`src/rtl/bnn_cmd_sequencer.sv`:
```
// Command sequencer between the UART byte interface and the BNN inference core.
// Decodes command bytes, streams the image into the core buffer and queues one response per command.
module bnn_cmd_sequencer #(
    parameter int unsigned IMG_BYTES      = 8,
    parameter int unsigned TIMEOUT_CYCLES = 1_000_000,
    parameter int unsigned ADDR_W         = $clog2(IMG_BYTES)
) (
    input  logic              clk,
    input  logic              rst,
    input  logic [7:0]        rx_data,
    input  logic              rx_valid,
    output logic              rx_ready,
    output logic [7:0]        tx_data,
    output logic              tx_start,
    input  logic              tx_busy,
    output logic              img_wr_en,
    output logic [ADDR_W-1:0] img_wr_addr,
    output logic [7:0]        img_wr_data,
    output logic              core_start,
    input  logic              core_done,
    input  logic [3:0]        core_result,
    output logic              busy
);

    localparam int unsigned TO_W = (TIMEOUT_CYCLES > 1) ? $clog2(TIMEOUT_CYCLES) : 1;
    localparam logic [TO_W-1:0]   TO_LAST   = TO_W'(TIMEOUT_CYCLES - 1);
    localparam logic [ADDR_W-1:0] LAST_ADDR = ADDR_W'(IMG_BYTES - 1);

    localparam logic [7:0] CMD_LOAD   = 8'h01;
    localparam logic [7:0] CMD_RUN    = 8'h02;
    localparam logic [7:0] CMD_STATUS = 8'h03;
    localparam logic [7:0] RSP_ACK    = 8'hA5;
    localparam logic [7:0] RSP_NAK    = 8'hEE;

    typedef enum logic [1:0] {StIdle, StLoad, StRun, StSend} state_e;

    state_e state_q, state_d;

    logic [ADDR_W-1:0] cnt_q;
    logic [TO_W-1:0]   to_q;
    logic              img_loaded_q;
    logic              result_valid_q;
    logic              overrun_q;
    logic [3:0]        last_result_q;
    logic [7:0]        tx_data_q;
    logic              img_wr_en_q;
    logic [ADDR_W-1:0] img_wr_addr_q;
    logic [7:0]        img_wr_data_q;
    logic              core_start_q;

    logic last_byte;
    logic timeout_hit;

    assign last_byte   = (cnt_q == LAST_ADDR);
    assign timeout_hit = (to_q == TO_LAST);

    always_ff @(posedge clk) begin
        if (rst) begin
            state_q <= StIdle;
        end else begin
            state_q <= state_d;
        end
    end

    always_comb begin
        state_d = state_q;
        case (state_q)
            StIdle: begin
                if (rx_valid) begin
                    if (rx_data == CMD_LOAD) begin
                        state_d = StLoad;
                    end else if (rx_data == CMD_RUN && img_loaded_q) begin
                        state_d = StRun;
                    end else begin
                        state_d = StSend;
                    end
                end
            end
            StLoad: begin
                if (rx_valid) begin
                    if (last_byte) state_d = StSend;
                end else if (timeout_hit) begin
                    state_d = StSend;
                end
            end
            StRun: begin
                if (core_done || timeout_hit) state_d = StSend;
            end
            StSend: begin
                if (!tx_busy) state_d = StIdle;
            end
            default: state_d = StIdle;
        endcase
    end

    always_comb begin
        rx_ready = 1'b0;
        busy     = 1'b0;
        tx_start = 1'b0;
        case (state_q)
            StIdle, StLoad: rx_ready = 1'b1;
            StRun:          busy     = 1'b1;
            StSend: begin
                busy     = 1'b1;
                tx_start = !tx_busy;
            end
            default: ;
        endcase
    end

    // Datapath: strobes default low each cycle; everything else holds unless updated.
    always_ff @(posedge clk) begin
        if (rst) begin
            cnt_q          <= '0;
            to_q           <= '0;
            img_loaded_q   <= 1'b0;
            result_valid_q <= 1'b0;
            overrun_q      <= 1'b0;
            last_result_q  <= 4'h0;
            tx_data_q      <= 8'h00;
            img_wr_en_q    <= 1'b0;
            img_wr_addr_q  <= '0;
            img_wr_data_q  <= 8'h00;
            core_start_q   <= 1'b0;
        end else begin
            img_wr_en_q  <= 1'b0;
            core_start_q <= 1'b0;
            case (state_q)
                StIdle: begin
                    if (rx_valid) begin
                        cnt_q <= '0;
                        to_q  <= '0;
                        if (rx_data == CMD_LOAD) begin
                            img_loaded_q <= 1'b0;
                        end else if (rx_data == CMD_RUN && img_loaded_q) begin
                            core_start_q   <= 1'b1;
                            result_valid_q <= 1'b0;
                        end else if (rx_data == CMD_STATUS) begin
                            tx_data_q <= {img_loaded_q, result_valid_q, overrun_q, 1'b0,
                                          last_result_q};
                            overrun_q <= 1'b0;
                        end else begin
                            tx_data_q <= RSP_NAK;
                        end
                    end
                end
                StLoad: begin
                    if (rx_valid) begin
                        img_wr_en_q   <= 1'b1;
                        img_wr_addr_q <= cnt_q;
                        img_wr_data_q <= rx_data;
                        to_q          <= '0;
                        if (last_byte) begin
                            img_loaded_q <= 1'b1;
                            tx_data_q    <= RSP_ACK;
                        end else begin
                            cnt_q <= cnt_q + ADDR_W'(1);
                        end
                    end else if (timeout_hit) begin
                        tx_data_q <= RSP_NAK;
                    end else begin
                        to_q <= to_q + TO_W'(1);
                    end
                end
                StRun: begin
                    if (core_done) begin
                        last_result_q  <= core_result;
                        result_valid_q <= 1'b1;
                        tx_data_q      <= {4'h0, core_result};
                    end else if (timeout_hit) begin
                        tx_data_q <= RSP_NAK;
                    end else begin
                        to_q <= to_q + TO_W'(1);
                    end
                end
                default: ;
            endcase
            // Bytes arriving while CTS is low are discarded but remembered.
            if (rx_valid && (state_q == StRun || state_q == StSend)) begin
                overrun_q <= 1'b1;
            end
        end
    end

    assign tx_data     = tx_data_q;
    assign img_wr_en   = img_wr_en_q;
    assign img_wr_addr = img_wr_addr_q;
    assign img_wr_data = img_wr_data_q;
    assign core_start  = core_start_q;

endmodule

```
`config.mk`:
```
export PLATFORM = asap7
export DESIGN_NAME = bnn_cmd_sequencer
export DESIGN_NICKNAME = d
export VERILOG_FILES = /design/src/rtl/bnn_cmd_sequencer.sv
export SDC_FILE = /design/constraint.sdc
export NUM_CORES = 1
export LEC_CHECK = 0
export ABC_AREA = 1
export BUFFER_PORTS_ARGS = -buffer_cell BUFx2_ASAP7_75t_R
export CAP_MARGIN = 5
export CORE_MARGIN = 1.5
export CORE_UTILIZATION = 40
export CORNER = BC
export DETAILED_ROUTE_END_ITERATION = 8
export SLEW_MARGIN = 30
export SYNTH_ARGS = -nofsm -noshare
export SYNTH_HDL_FRONTEND = slang
export SYNTH_SLANG_ARGS = --single-unit
```
`constraint.sdc`:
```
# times in ps, capacitances in fF
create_clock -name clk -period 260 [get_ports clk]
set_clock_uncertainty 10 [all_clocks]
set_input_delay 65 -clock clk [delete_from_list [all_inputs] [get_ports clk]]
set_output_delay 65 -clock clk [all_outputs]
set_load 0.5 [all_outputs]
```
Word level (Yosys, flattened, before mapping). Index checks and enable logic that the tools add are counted. Widths: inputs -> output; s select.

Bitwise gates (word level): 3. Multipliers: 0. Reduce and logical (&&, ||, !) cells: 25. Order comparisons: 0. Eq/ne operators: 24. $add $sub $neg: 2. Mux-type cells: 48. Div/mod/pow operators: 0. Shifts and indexed selects: 0.

Operator list (number): $mux 20 (4); $mux 8 (8); $pmux 20 s3 (1); $reduce_and 5->1 (5); $ne 2x2->1 const B (12); $pmux 8 s3 (1); $add 20x1->20 const B (1); $eq 20x20->1 const B (1); $mux 1 (20); $eq 8x2->1 const B (2); $mux 2 (7); $reduce_bool 2->1 (5); $mux 3 (3); $eq 8x1->1 const B (1); $pmux 2 s4 (1); $ne 3x3->1 const B (2); $pmux 3 s2 (1); $reduce_or 2->1 (3); $eq 2x2->1 const B (2); $ne 2x1->1 const B (2); $pmux 1 s2 (2); $reduce_and 2->1 (2); $reduce_and 4->1 (1); $reduce_or 4->1 (1); 10 further kinds (14).

Flip-flop bits (word level): 53. ROM bits: 0. Latch bits: 0. Word-level logic and storage cells: 114. Memories kept: 0. RAM bits: 0.

Logic depth before layout (Yosys ltp). Gate-level depths: netlist (run 1).

Depth after elaboration: 7. Depth in mapped cells: 10.

Least setup slack after synthesis (run 1). No wires, ideal clock.

Kind: register to register. Start: register state_q[0]. End: register to_q[11]. Data arrival time: 191.7 ps. Data required time: 234.7 ps. Library setup time: 15.3 ps. Slack: 43.0 ps. Path buffers: 0. Cell stages (with the launch flop): 9. Cell sequence: DFFHQNx1 INVx3 NOR2x1 NAND2x2 OAI21x1 NOR3x2 NAND2x2 NAND2x1 AND3x1.

Longest elaborated chain between the ends: 3. Elaborated cells between the ends (all ways): 8. Classes of those cells: 4 x eq/ne; 1 x mux; 3 x reduce/logical.

RTL lines: from (decl) (line 37) `state_e state_q, state_d;`; from (signal assigned) (line 59) `state_q <= StIdle;`; from (signal assigned) (line 61) `state_q <= state_d;`; $eq 2x2->1, or another cell as far along (line 128) `case (state_q)`; $ne 2x2->1 (no source line) or $reduce_bool 3->1 (tied branches); $reduce_and 3->1 (no source line); to (signal assigned) (line 162) `to_q <= to_q + TO_W'(1);`; to (signal assigned) (line 173) `to_q <= to_q + TO_W'(1);`; to (decl) (line 40) `logic [TO_W-1:0] to_q;`.

Parallel ways exist; a longest one is shown, timed or not. A chain may end at the register's enable or synchronous reset.

Worst setup path after layout (run 1).
Start: register state_q[1]. End: output port tx_start.

Longest elaborated chain between the ends: 2.

RTL lines: $eq 2x2->1 (line 100) `case (state_q)`; $mux 1 (line 100); to (decl) (line 14) `output logic tx_start,`.

No other way between the ends.

==> impl_table.tex, run 1 <==
\begin{tabular}{lr}
\hline
Metric & Value \\
\hline
\multicolumn{2}{l}{\textbf{Outcome}} \\
Result of the run & finished clean \\
\multicolumn{2}{l}{\textbf{Cells and area}} \\
Leading cell type in the layout, fill and taps excluded & INVx1\_ASAP7\_75t\_R \\
Post-layout net count & between 400 and 500 \\
Number of inserted diodes & 0 \\
Area delta synth->final & 13.3\% \\
Commonest cells after routing, fill and taps aside & INVx1\_ASAP7\_75t\_R, DFFHQNx1\_ASAP7\_75t\_R, NAND2x1\_ASAP7\_75t\_R \\
Fraction of final layout cells sized beyond drive strength 1 & 0.275 \\
\multicolumn{2}{l}{\textbf{Clock tree}} \\
Clk pin slew, worst setup/hold paths & 21 ps \\
Clock latency at the later pin of the worst-skew pair & 45 ps \\
CTS Sinks & 53 \\
CTS tree & done \\
Number of buffers created by CTS & 5 \\
Buffer count from post-CTS setup fixing & 0 \\
Gates resized, CTS repair & 0 \\
Root cell of the clock tree & BUFx4\_ASAP7\_75t\_R \\
Hold buffer count at cts & 0 \\
Largest buffer count on any clock path & 2 \\
Count of H-tree levels built during CTS & 2 \\
\multicolumn{2}{l}{\textbf{Route}} \\
Routed length per placed instance & 1.66 µm \\
Detailed-route DRC error count & 0 \\
Total length of routed wires & 850 µm \\
Number of search-and-repair iterations in the first detailed-routing pass & 2 \\
Number of DRC markers after the initial detailed-route iteration & 30 \\
Antenna Nets Post-Route & 0 \\
Total via count after detailed routing & $\sim$3200 \\
Number of vias per cell & $\sim$6.2 \\
\multicolumn{2}{l}{\textbf{STA}} \\
Least-Margin Pin Slew & 81.2 ps \\
Final count of hold timing violations & 0 \\
Setup violations, final & 0 \\
Final Max Slew Viols & 0 \\
Worst setup slack after layout & between 10 and 15 ps \\
Clock period minus final worst setup slack & 250 ps \\
RSZ-0062 raised after global routing & no \\
Sum Neg Setup Slack & 0 ps \\
Maximum clock frequency & 4.01 GHz \\
Max-slew headroom at the worst pin & 0.746 \\
Share of the cycle needed by the critical path after routing & 0.960 \\
\multicolumn{2}{l}{\textbf{Logic synthesis}} \\
Seq/Total Area, Yosys & 0.340 \\
Area of the mapped netlist & 45.5 µm² \\
Cell types occupying the most area after synthesis & DFFHQNx1\_ASAP7\_75t\_R, NAND2x1\_ASAP7\_75t\_R, AOI21x1\_ASAP7\_75t\_R, NOR2x1\_ASAP7\_75t\_R, OA21x2\_ASAP7\_75t\_R \\
Cell type contributing the most total cell area after synthesis & DFFHQNx1\_ASAP7\_75t\_R \\
Synth Flop Type & DFFHQNx1\_ASAP7\_75t\_R \\
Top-area cell type share of the netlist area & 0.340 \\
Adder and majority cell fraction of the synthesized area & 0 \\
Instance count of the mapped netlist & 383 \\
Post-synthesis simple-gate area fraction & 0.303 \\
Yosys cell types & 30 \\
Syn. warnings & 1 \\
Xor and xnor area share after synthesis & 0.00353 \\
Average cell area after synthesis & $\sim$0.12 µm² \\
Fraction of registers with async set/reset & 0 \\
Flop and latch count out of synthesis & 53 \\
Compound-Gate Fraction of Synth Area & 0.269 \\
Net count of the mapped netlist & 400 \\
Main combinational cell family by area after synthesis & simple AND/OR/NAND/NOR gates \\
\multicolumn{2}{l}{\textbf{Placed design}} \\
Pre-CTS WS & 21.3 ps \\
Final HPWL DP & 673 µm \\
Port buffer count & 40 \\
Last weighted congestion value of the routability-driven placer & 0.544 \\
\multicolumn{2}{l}{\textbf{Setup path}} \\
Data arrival at the endpoint of the critical path & 175 ps \\
Crit Path Class & reg2out \\
Critical path fanouts, max & 9 \\
Element type at the critical path end & output port \\
Cells along the critical path & INVx2 > NAND2x1 > NOR2x1 > BUFx2 \\
Setup crit start kind & register \\
Maximum single-stage delay on the critical path & 67 ps \\
Data required, critical path & 185 ps \\
Slowest stage cell, crit path & DFFHQNx1\_ASAP7\_75t\_R \\
\multicolumn{2}{l}{\textbf{Run}} \\
Max-cap violations & 0 \\
\multicolumn{2}{l}{\textbf{Global route}} \\
First-pass GRT wire length & 1390 µm \\
Maximum number of pins on one net before global-route repair & 16 \\
Via count of the first global-routing pass & around 3000 \\
Sum of overflow across all layers after global routing & 0 \\
Global Route Usage Sum & 0.0578 \\
\multicolumn{2}{l}{\textbf{Floorplan}} \\
Die ar. & 187 µm² \\
Top-level I/O count & 41 \\
FP Rows & 39 \\
Die outline width & 13.7 µm \\
Die height & 13.7 µm \\
Core footprint & 112 µm² \\
Initial core utilization & 0.406 \\
\multicolumn{2}{l}{\textbf{Power and ir drop}} \\
Cell leakage power & 29.6 nW \\
Largest vdd supply drop & 7970 µV \\
Power density over cell area & 22100 mW/mm² \\
\multicolumn{2}{l}{\textbf{Worst hold path}} \\
Worst hold path class & in2reg \\
\hline
\end{tabular}
registers in the layout (all words and copies together), names as in the netlist, 2 cells and up:
signal         cells
img_wr_addr        3
img_wr_data        8
to_q              20
tx_data            8
last_result_q      4
state_q            2
cnt_q              3
power by group:
part	total, mW	leakage [nW]	switching (mW)	internal, mW
registers	0.430	8.66	0.0339	0.396
clock network	0.156	0.511	0.0947	0.0613
logic	0.552	20.4	0.321	0.231
critical path: cells and delay by family (launching register included):
family | cells | cell delay [ps]
DFF | 1 | 67
buffers and inverters | 2 | 31
and+or+nand+nor | 2 | 31
through the flow:
stage	power [mW]	utilization	instance area (µm²)	instances	hold slack [ps]
after floorplan	0.892	-	45.5	383	23.2
after global placement	0.998	0.454	50.8	503	24.2
after detailed placement	0.999	0.454	50.8	503	24.3
after CTS	1.15	0.460	51.5	511	22.0
after global routing	1.19	0.460	51.5	511	21.5
final	1.14	0.460	51.5	511	22.6
per-layer routing:
layer / up-vias / routed length (µm) / GRT usage
M3: 121 / 380 / 0.107
M1: 1325 / - / -
M6: 0 / 0 / 0
M2: 1695 / 384 / 0.144
M5: 0 / 20 / 0.0133
M4: 22 / 65 / 0.0179
M7: - / 0 / 0
path summary, 6_finish.rpt:
| kind | startpoint | to | slack [ps] | cells past startpoint |
|---|---|---|---|---|
| worst max register to register | state_q[1] | to_q[11] | 24 | 7 |
| worst min-delay path | rst | cnt_q[1] | 23 | 2 |
| worst min register to register | tx_data[4] | tx_data[4] | 24 | 1 |
| worst max-delay path | state_q[1] | tx_start | 10 | 4 |
cells in the mapped netlist, drive strengths merged (2+ instances only):
master  instances
DFFHQN         53
AO21           24
AOI211          3
AND3           12
OA21           32
OAI21          17
NOR2           44
NAND3          10
AOI21          32
NAND2          49
AND4            2
INV            69
BUF             8
NOR3            4
OA211           3
AND2           15
final cells by class:
cell class / count / area (µm²)
multi-input combinational: 253 / 26.2
sequential: 53 / 15.5
clock buffer: 8 / 0.729
inverter: 69 / 3.09
fill: 618 / 60.5
tap: 78 / 2.27
timing repair buffer: 50 / 3.79
cell families (layout without fill, tap and decap cells):
group           count (synthesis)  count (layout)
simple gates                  139             139
compound gates                113             113
buf+inv                        77             127
flops                          53              53
xor+xnor                        1               1
No activity file was read; power rests on OpenSTA's default activity.
==> run 2: changes to the inputs <==
--- a/config.mk
+++ b/config.mk
@@ -12,6 +12,7 @@
 export CORE_UTILIZATION = 40
 export CORNER = BC
 export DETAILED_ROUTE_END_ITERATION = 8
+export PLACE_DENSITY_LB_ADDON = 0.15
 export SLEW_MARGIN = 30
 export SYNTH_ARGS = -nofsm -noshare
 export SYNTH_HDL_FRONTEND = slang
==> constraint.sdc (replaced) <==
# times in ps, capacitances in fF
create_clock -name clk -period 310 [get_ports clk]
set_clock_uncertainty 10 [all_clocks]
set_input_delay 77.5 -clock clk [delete_from_list [all_inputs] [get_ports clk]]
set_output_delay 77.5 -clock clk [all_outputs]
set_load 0.5 [all_outputs]
==> run 2 against run 1 <==
  * Combinational power is 18% lower
  * Sequential power is 15% lower
  * Worst hold slack better by 2.5 ps
  * Routed wire length is 2.8% higher
  * Design area is 0.40% lower
  * Global-route usage is 0.13 points higher
  * Critical path type unchanged
  * Largest power group unchanged
  * Highest routed layer unchanged
==> impl_table.tex, run 2 (synthesized netlist as in run 1, its figures left out) <==
\begin{tabular}{lr}
\hline
Metric & Value \\
\hline
\multicolumn{2}{l}{\textbf{Outcome}} \\
Result of the run & finished clean \\
\multicolumn{2}{l}{\textbf{Cells and area}} \\
Final Core Density & 0.458 \\
Number of inserted diodes & 0 \\
Leading cell type in the layout, fill and taps excluded & INVx1\_ASAP7\_75t\_R \\
Fraction of final layout cells sized beyond drive strength 1 & 0.268 \\
Post-route design area & 51.3 µm² \\
Filler cell count & roughly 620 \\
Max FFs per register & 20 \\
Post-layout net count & approximately 450 \\
Biggest register & to\_q \\
Area delta synth->final & 12.9\% \\
Commonest cells after routing, fill and taps aside & INVx1\_ASAP7\_75t\_R, DFFHQNx1\_ASAP7\_75t\_R, NAND2x1\_ASAP7\_75t\_R \\
\multicolumn{2}{l}{\textbf{Placed design}} \\
Placed cell areas & 50.6 µm² \\
Port buffer count & 40 \\
Final HPWL DP & 696 µm \\
Last weighted congestion value of the routability-driven placer & 0.509 \\
\multicolumn{2}{l}{\textbf{Global route}} \\
First-pass GRT wire length & 1430 µm \\
Sum of overflow across all layers after global routing & 0 \\
Maximum number of pins on one net before global-route repair & 17 \\
Global Route Usage Sum & 0.0591 \\
Via count of the first global-routing pass & 2972 \\
\multicolumn{2}{l}{\textbf{Clock tree}} \\
Count of H-tree levels built during CTS & 2 \\
Clk pin slew, worst setup/hold paths & about 23 ps \\
Largest buffer count on any clock path & 2 \\
Hold buffer count at cts & 0 \\
Gates resized, CTS repair & 0 \\
Number of buffers created by CTS & 5 \\
Clock latency at the later pin of the worst-skew pair & roughly 45 ps \\
Buffer count from post-CTS setup fixing & 0 \\
CTS Sinks & 53 \\
Root cell of the clock tree & BUFx4\_ASAP7\_75t\_R \\
CTS tree & done \\
\multicolumn{2}{l}{\textbf{Route}} \\
Detailed-route DRC error count & 0 \\
Number of DRC markers after the initial detailed-route iteration & between 40 and 50 \\
Number of search-and-repair iterations in the first detailed-routing pass & 3 \\
Antenna Nets Post-Route & 0 \\
Total via count after detailed routing & roughly 3100 \\
Routed length per placed instance & 1.72 µm \\
Number of vias per cell & around 6 \\
Total length of routed wires & 874 µm \\
\multicolumn{2}{l}{\textbf{STA}} \\
Max-slew headroom at the worst pin & 0.739 \\
Share of the cycle needed by the critical path after routing & 0.851 \\
Maximum clock frequency & around 3.8 GHz \\
Final count of hold timing violations & 0 \\
RSZ-0062 raised after global routing & no \\
Least-Margin Pin Slew & 83.5 ps \\
Setup violations, final & 0 \\
Final Max Slew Viols & 0 \\
Clock period minus final worst setup slack & between 200 and 300 ps \\
Sum Neg Setup Slack & 0 ps \\
\multicolumn{2}{l}{\textbf{Floorplan}} \\
Die outline width & 13.7 µm \\
Die ar. & approximately 190 µm² \\
Initial core utilization & 0.406 \\
FP Rows & 39 \\
Core footprint & 112 µm² \\
Top-level I/O count & 41 \\
Die height & $\sim$14 µm \\
\multicolumn{2}{l}{\textbf{Power and ir drop}} \\
Power density over cell area & 18600 mW/mm² \\
Post-layout power & 0.953 mW \\
Largest vdd supply drop & 10300 µV \\
Cell leakage power & $\sim$29 nW \\
\multicolumn{2}{l}{\textbf{Setup path}} \\
Cells along the critical path & INVx2 > NAND2x1 > NOR2x1 > BUFx2 \\
Setup crit start kind & register \\
Slowest stage cell, crit path & DFFHQNx1\_ASAP7\_75t\_R \\
Maximum single-stage delay on the critical path & 67 ps \\
Element type at the critical path end & output port \\
Critical path fanouts, max & 9 \\
Data required, critical path & 223 ps \\
Data arrival at the endpoint of the critical path & 176 ps \\
Crit Path Class & reg2out \\
\multicolumn{2}{l}{\textbf{Worst hold path}} \\
Worst hold path class & reg2reg \\
\multicolumn{2}{l}{\textbf{Run}} \\
Max-cap violations & 0 \\
\hline
\end{tabular}
==> run 2: cell types whose count changed in the layout (fill, tap and decap cells not counted) <==
| cell | delta |
|---|---|
| INVx3_ASAP7_75t_R | +1 |
| BUFx6f_ASAP7_75t_R | +2 |
| BUFx2_ASAP7_75t_R | -2 |
| BUFx3_ASAP7_75t_R | -6 |
| INVx5_ASAP7_75t_R | +1 |
==> run 2: layout make-up <==
cell class	instances	area (µm²)	area share
clock inverter	2	0.175	0.00341
sequential	53	15.5	0.301
inverter	69	3.09	0.0602
clock buffer	6	0.583	0.0114
timing repair buffer	46	3.56	0.0693
multi-input combinational	253	26.2	0.510
tap	78	2.27	0.0443
==> run 2: per-layer routing <==
| layer | wire [µm] | global-route usage |
|---|---|---|
| M7 | 0 | 0 |
| M6 | 0 | 0 |
| M5 | 23 | 0.0135 |
| M4 | 54 | 0.0134 |
| M3 | 395 | 0.112 |
| M2 | 401 | 0.150 |
==> run 2: final timing paths <==
path,from,to,slack [ps],depth (start not counted)
max,state_q[1],tx_start,46,4
min,tx_data[4],tx_data[4],25,1
max reg2reg,state_q[1],to_q[5],60,6
min reg2reg,tx_data[4],tx_data[4],25,1
==> run 2: stage by stage <==
stage | setup slack (ps) | hold slack [ps] | cells
after floorplan | 82.0 | 23.2 | 383
after global placement | 57.2 | 24.9 | 499
after detailed placement | 55.9 | 24.7 | 499
after CTS | 47.0 | 25.4 | 507
after global routing | 39.8 | 27.6 | 507
final | 46.3 | 25.1 | 507
==> run 2: where the power goes <==
| group | total, mW | internal (mW) | switching (mW) |
|---|---|---|---|
| combinational | 0.453 | 0.186 | 0.266 |
| sequential | 0.364 | 0.332 | 0.0317 |
| clock | 0.137 | 0.0478 | 0.0890 |
| total | 0.953 | 0.566 | 0.387 |
==> run 2: worst max-delay path, delay by kind of cell (launching register included) <==
kind | cells | cell delay, ps
AND/OR/NAND/NOR | 2 | 31
buffers and inverters | 2 | 31
flip-flops | 1 | 67
==> run 3: changes to the inputs <==
--- a/config.mk
+++ b/config.mk
@@ -12,7 +12,7 @@
 export CORE_UTILIZATION = 40
 export CORNER = BC
 export DETAILED_ROUTE_END_ITERATION = 8
-export PLACE_DENSITY_LB_ADDON = 0.15
+export PLACE_DENSITY = 0.67
 export SLEW_MARGIN = 30
 export SYNTH_ARGS = -nofsm -noshare
 export SYNTH_HDL_FRONTEND = slang
==> run 3 against run 2 <==
  * Clock-buffer cell count is 1 higher
  * Sequential power hardly changed
  * Combinational power is 0.9% lower
  * Register-to-register slack hardly changed
  * Clock power hardly changed
  * Cell count stayed put
  * Worst setup slack better by 1.2 ps
  * Sequential share of layout area is 0.060 points higher
  * Power is 0.27% lower
  * Fmax is 0.46% higher
  * Highest routed layer unchanged
==> impl_table.tex, run 3 (synthesized netlist as in run 1, its figures left out) <==
\begin{tabular}{lr}
\hline
Metric & Value \\
\hline
\multicolumn{2}{l}{\textbf{STA}} \\
Final count of hold timing violations & 0 \\
Max-slew headroom at the worst pin & 0.647 \\
Maximum clock frequency & approximately 3.8 GHz \\
Least-Margin Pin Slew & 113 ps \\
Final Max Slew Viols & 0 \\
Setup violations, final & 0 \\
Sum Neg Setup Slack & 0 ps \\
Worst setup slack after layout & 47.5 ps \\
Share of the cycle needed by the critical path after routing & 0.847 \\
RSZ-0062 raised after global routing & no \\
Clock period minus final worst setup slack & 262 ps \\
\multicolumn{2}{l}{\textbf{Outcome}} \\
Result of the run & finished clean \\
\multicolumn{2}{l}{\textbf{Setup path}} \\
Maximum single-stage delay on the critical path & just under 70 ps \\
Critical path fanouts, max & 9 \\
Setup crit start kind & register \\
Cells along the critical path & INVx2 > NAND2x1 > NOR2x1 > BUFx2 \\
Element type at the critical path end & output port \\
Buffer and inverter count on the worst path & 2 \\
Crit Path Class & reg2out \\
Data arrival at the endpoint of the critical path & 175 ps \\
Kind of cell with the highest combined delay on the critical path & flip-flops \\
Slowest stage cell, crit path & DFFHQNx1\_ASAP7\_75t\_R \\
Data required, critical path & 223 ps \\
Worst reg-to-reg setup slack & 60 ps \\
\multicolumn{2}{l}{\textbf{Clock tree}} \\
Gates resized, CTS repair & 0 \\
Root cell of the clock tree & BUFx4\_ASAP7\_75t\_R \\
Buffer count from post-CTS setup fixing & 0 \\
CTS Sinks & 53 \\
CTS tree & done \\
Clk pin slew, worst setup/hold paths & 23 ps \\
Hold buffer count at cts & 0 \\
Count of H-tree levels built during CTS & 2 \\
Largest buffer count on any clock path & 2 \\
Number of buffers created by CTS & 5 \\
Clock latency at the later pin of the worst-skew pair & 45 ps \\
\multicolumn{2}{l}{\textbf{Cells and area}} \\
Filler cell count & 582 \\
Post-layout net count & 445 \\
Fraction of final layout cells sized beyond drive strength 1 & 0.268 \\
Commonest cells after routing, fill and taps aside & INVx1\_ASAP7\_75t\_R, DFFHQNx1\_ASAP7\_75t\_R, NAND2x1\_ASAP7\_75t\_R \\
Biggest register & to\_q \\
Max FFs per register & 20 \\
Number of inserted diodes & 0 \\
Area delta synth->final & 12.6\% \\
Leading cell type in the layout, fill and taps excluded & INVx1\_ASAP7\_75t\_R \\
\multicolumn{2}{l}{\textbf{Floorplan}} \\
Initial core utilization & 0.406 \\
Top-level I/O count & 41 \\
FP Rows & 39 \\
Die height & 13.7 µm \\
Core footprint & 112 µm² \\
Die outline width & 13.7 µm \\
Die ar. & approximately 190 µm² \\
\multicolumn{2}{l}{\textbf{Global route}} \\
First-pass GRT wire length & 1390 µm \\
Global routing M2 resource utilization & 0.146 \\
Maximum number of pins on one net before global-route repair & 20 \\
Via count of the first global-routing pass & around 3000 \\
Global Route Usage Sum & 0.0572 \\
Peak-usage layer in the global routing report & M2 \\
M4 layer usage reported by global route & 0.0194 \\
Sum of overflow across all layers after global routing & 0 \\
GR Util M3 & 0.103 \\
\multicolumn{2}{l}{\textbf{Route}} \\
Antenna Nets Post-Route & 0 \\
Routed length per placed instance & 1.68 µm \\
Number of search-and-repair iterations in the first detailed-routing pass & 3 \\
Detailed-route DRC error count & 0 \\
Number of vias per cell & around 6.3 \\
Total via count after detailed routing & 3191 \\
Total length of routed wires & between 800 and 900 µm \\
Number of DRC markers after the initial detailed-route iteration & 43 \\
\multicolumn{2}{l}{\textbf{Placed design}} \\
Pre-CTS WS & 52.4 ps \\
Last weighted congestion value of the routability-driven placer & between 0.5 and 0.6 \\
Final HPWL DP & about 670 µm \\
Port buffer count & 40 \\
\multicolumn{2}{l}{\textbf{Worst hold path}} \\
Worst hold path class & reg2reg \\
\multicolumn{2}{l}{\textbf{Run}} \\
Max-cap violations & 0 \\
\multicolumn{2}{l}{\textbf{Power and ir drop}} \\
Power density over cell area & $\sim$19000 mW/mm² \\
Largest vdd supply drop & 8340 µV \\
Cell leakage power & 29.3 nW \\
\hline
\end{tabular}
[run 3: cell types whose count changed in the layout (fill, tap and decap cells not counted)]
cell,before,now
BUFx6f_ASAP7_75t_R,2,0
BUFx3_ASAP7_75t_R,4,6
BUFx4f_ASAP7_75t_R,0,1
INVx5_ASAP7_75t_R,1,0
[run 3: cell type report]
| type | instances | area [µm²] | area share |
|---|---|---|---|
| Multi-Input combinational cell | 253 | 26.2 | 0.511 |
| Sequential cell | 53 | 15.5 | 0.302 |
| Timing Repair Buffer | 46 | 3.44 | 0.0672 |
| Inverter | 69 | 3.09 | 0.0603 |
| Tap cell | 78 | 2.27 | 0.0444 |
| Clock buffer | 7 | 0.700 | 0.0137 |
| Clock inverter | 1 | 0.0729 | 0.00142 |
[run 3: routing by layer]
metal | vias up | wire length [µm]
M7 | - | 0
M6 | 0 | 0
M5 | 0 | 25
M4 | 24 | 72
M3 | 139 | 380
M2 | 1710 | 375
M1 | 1318 | -
[run 3: worst reg2reg max path: stages (launching register included)]
cell,delay [ps]
DFFHQNx1_ASAP7_75t_R,68
INVx2_ASAP7_75t_R,18
NAND2x1_ASAP7_75t_R,21
OAI21x1_ASAP7_75t_R,21
AO21x1_ASAP7_75t_R,22
AOI21x1_ASAP7_75t_R,32
BUFx3_ASAP7_75t_R,30
OAI21x1_ASAP7_75t_R,10
AOI21x1_ASAP7_75t_R,10
[run 3: where the power goes]
part / leakage, nW / internal (mW) / switching, mW / total [mW]
Sequential: 8.66 / 0.332 / 0.0317 / 0.364
Clock: 0.560 / 0.0527 / 0.0852 / 0.138
Combinational: 20.1 / 0.183 / 0.266 / 0.449
[run 3: worst paths after layout]
| check | depth (start not counted) | start | end |
|---|---|---|---|
| max | 4 | state_q[1] | tx_start |
| min | 1 | tx_data[4] | tx_data[4] |
| max reg2reg | 8 | state_q[1] | tx_data[5] |
| min reg2reg | 1 | tx_data[4] | tx_data[4] |
[run 3: per-stage QoR]
| stage | instances | power (mW) | util | cell area [µm²] | hold WS [ps] |
|---|---|---|---|---|---|
| 2_1_floorplan | 383 | 0.748 | - | 45.5 | 23.2 |
| 3_3_place_gp | 499 | 0.825 | 0.450 | 50.5 | 24.6 |
| 3_5_place_dp | 499 | 0.825 | 0.450 | 50.5 | 24.6 |
| 4_1_cts | 507 | 0.956 | 0.457 | 51.2 | 24.9 |
| 5_1_grt | 507 | 0.989 | 0.457 | 51.2 | 26.7 |
| 6_report | 507 | 0.951 | 0.457 | 51.2 | 24.7 |
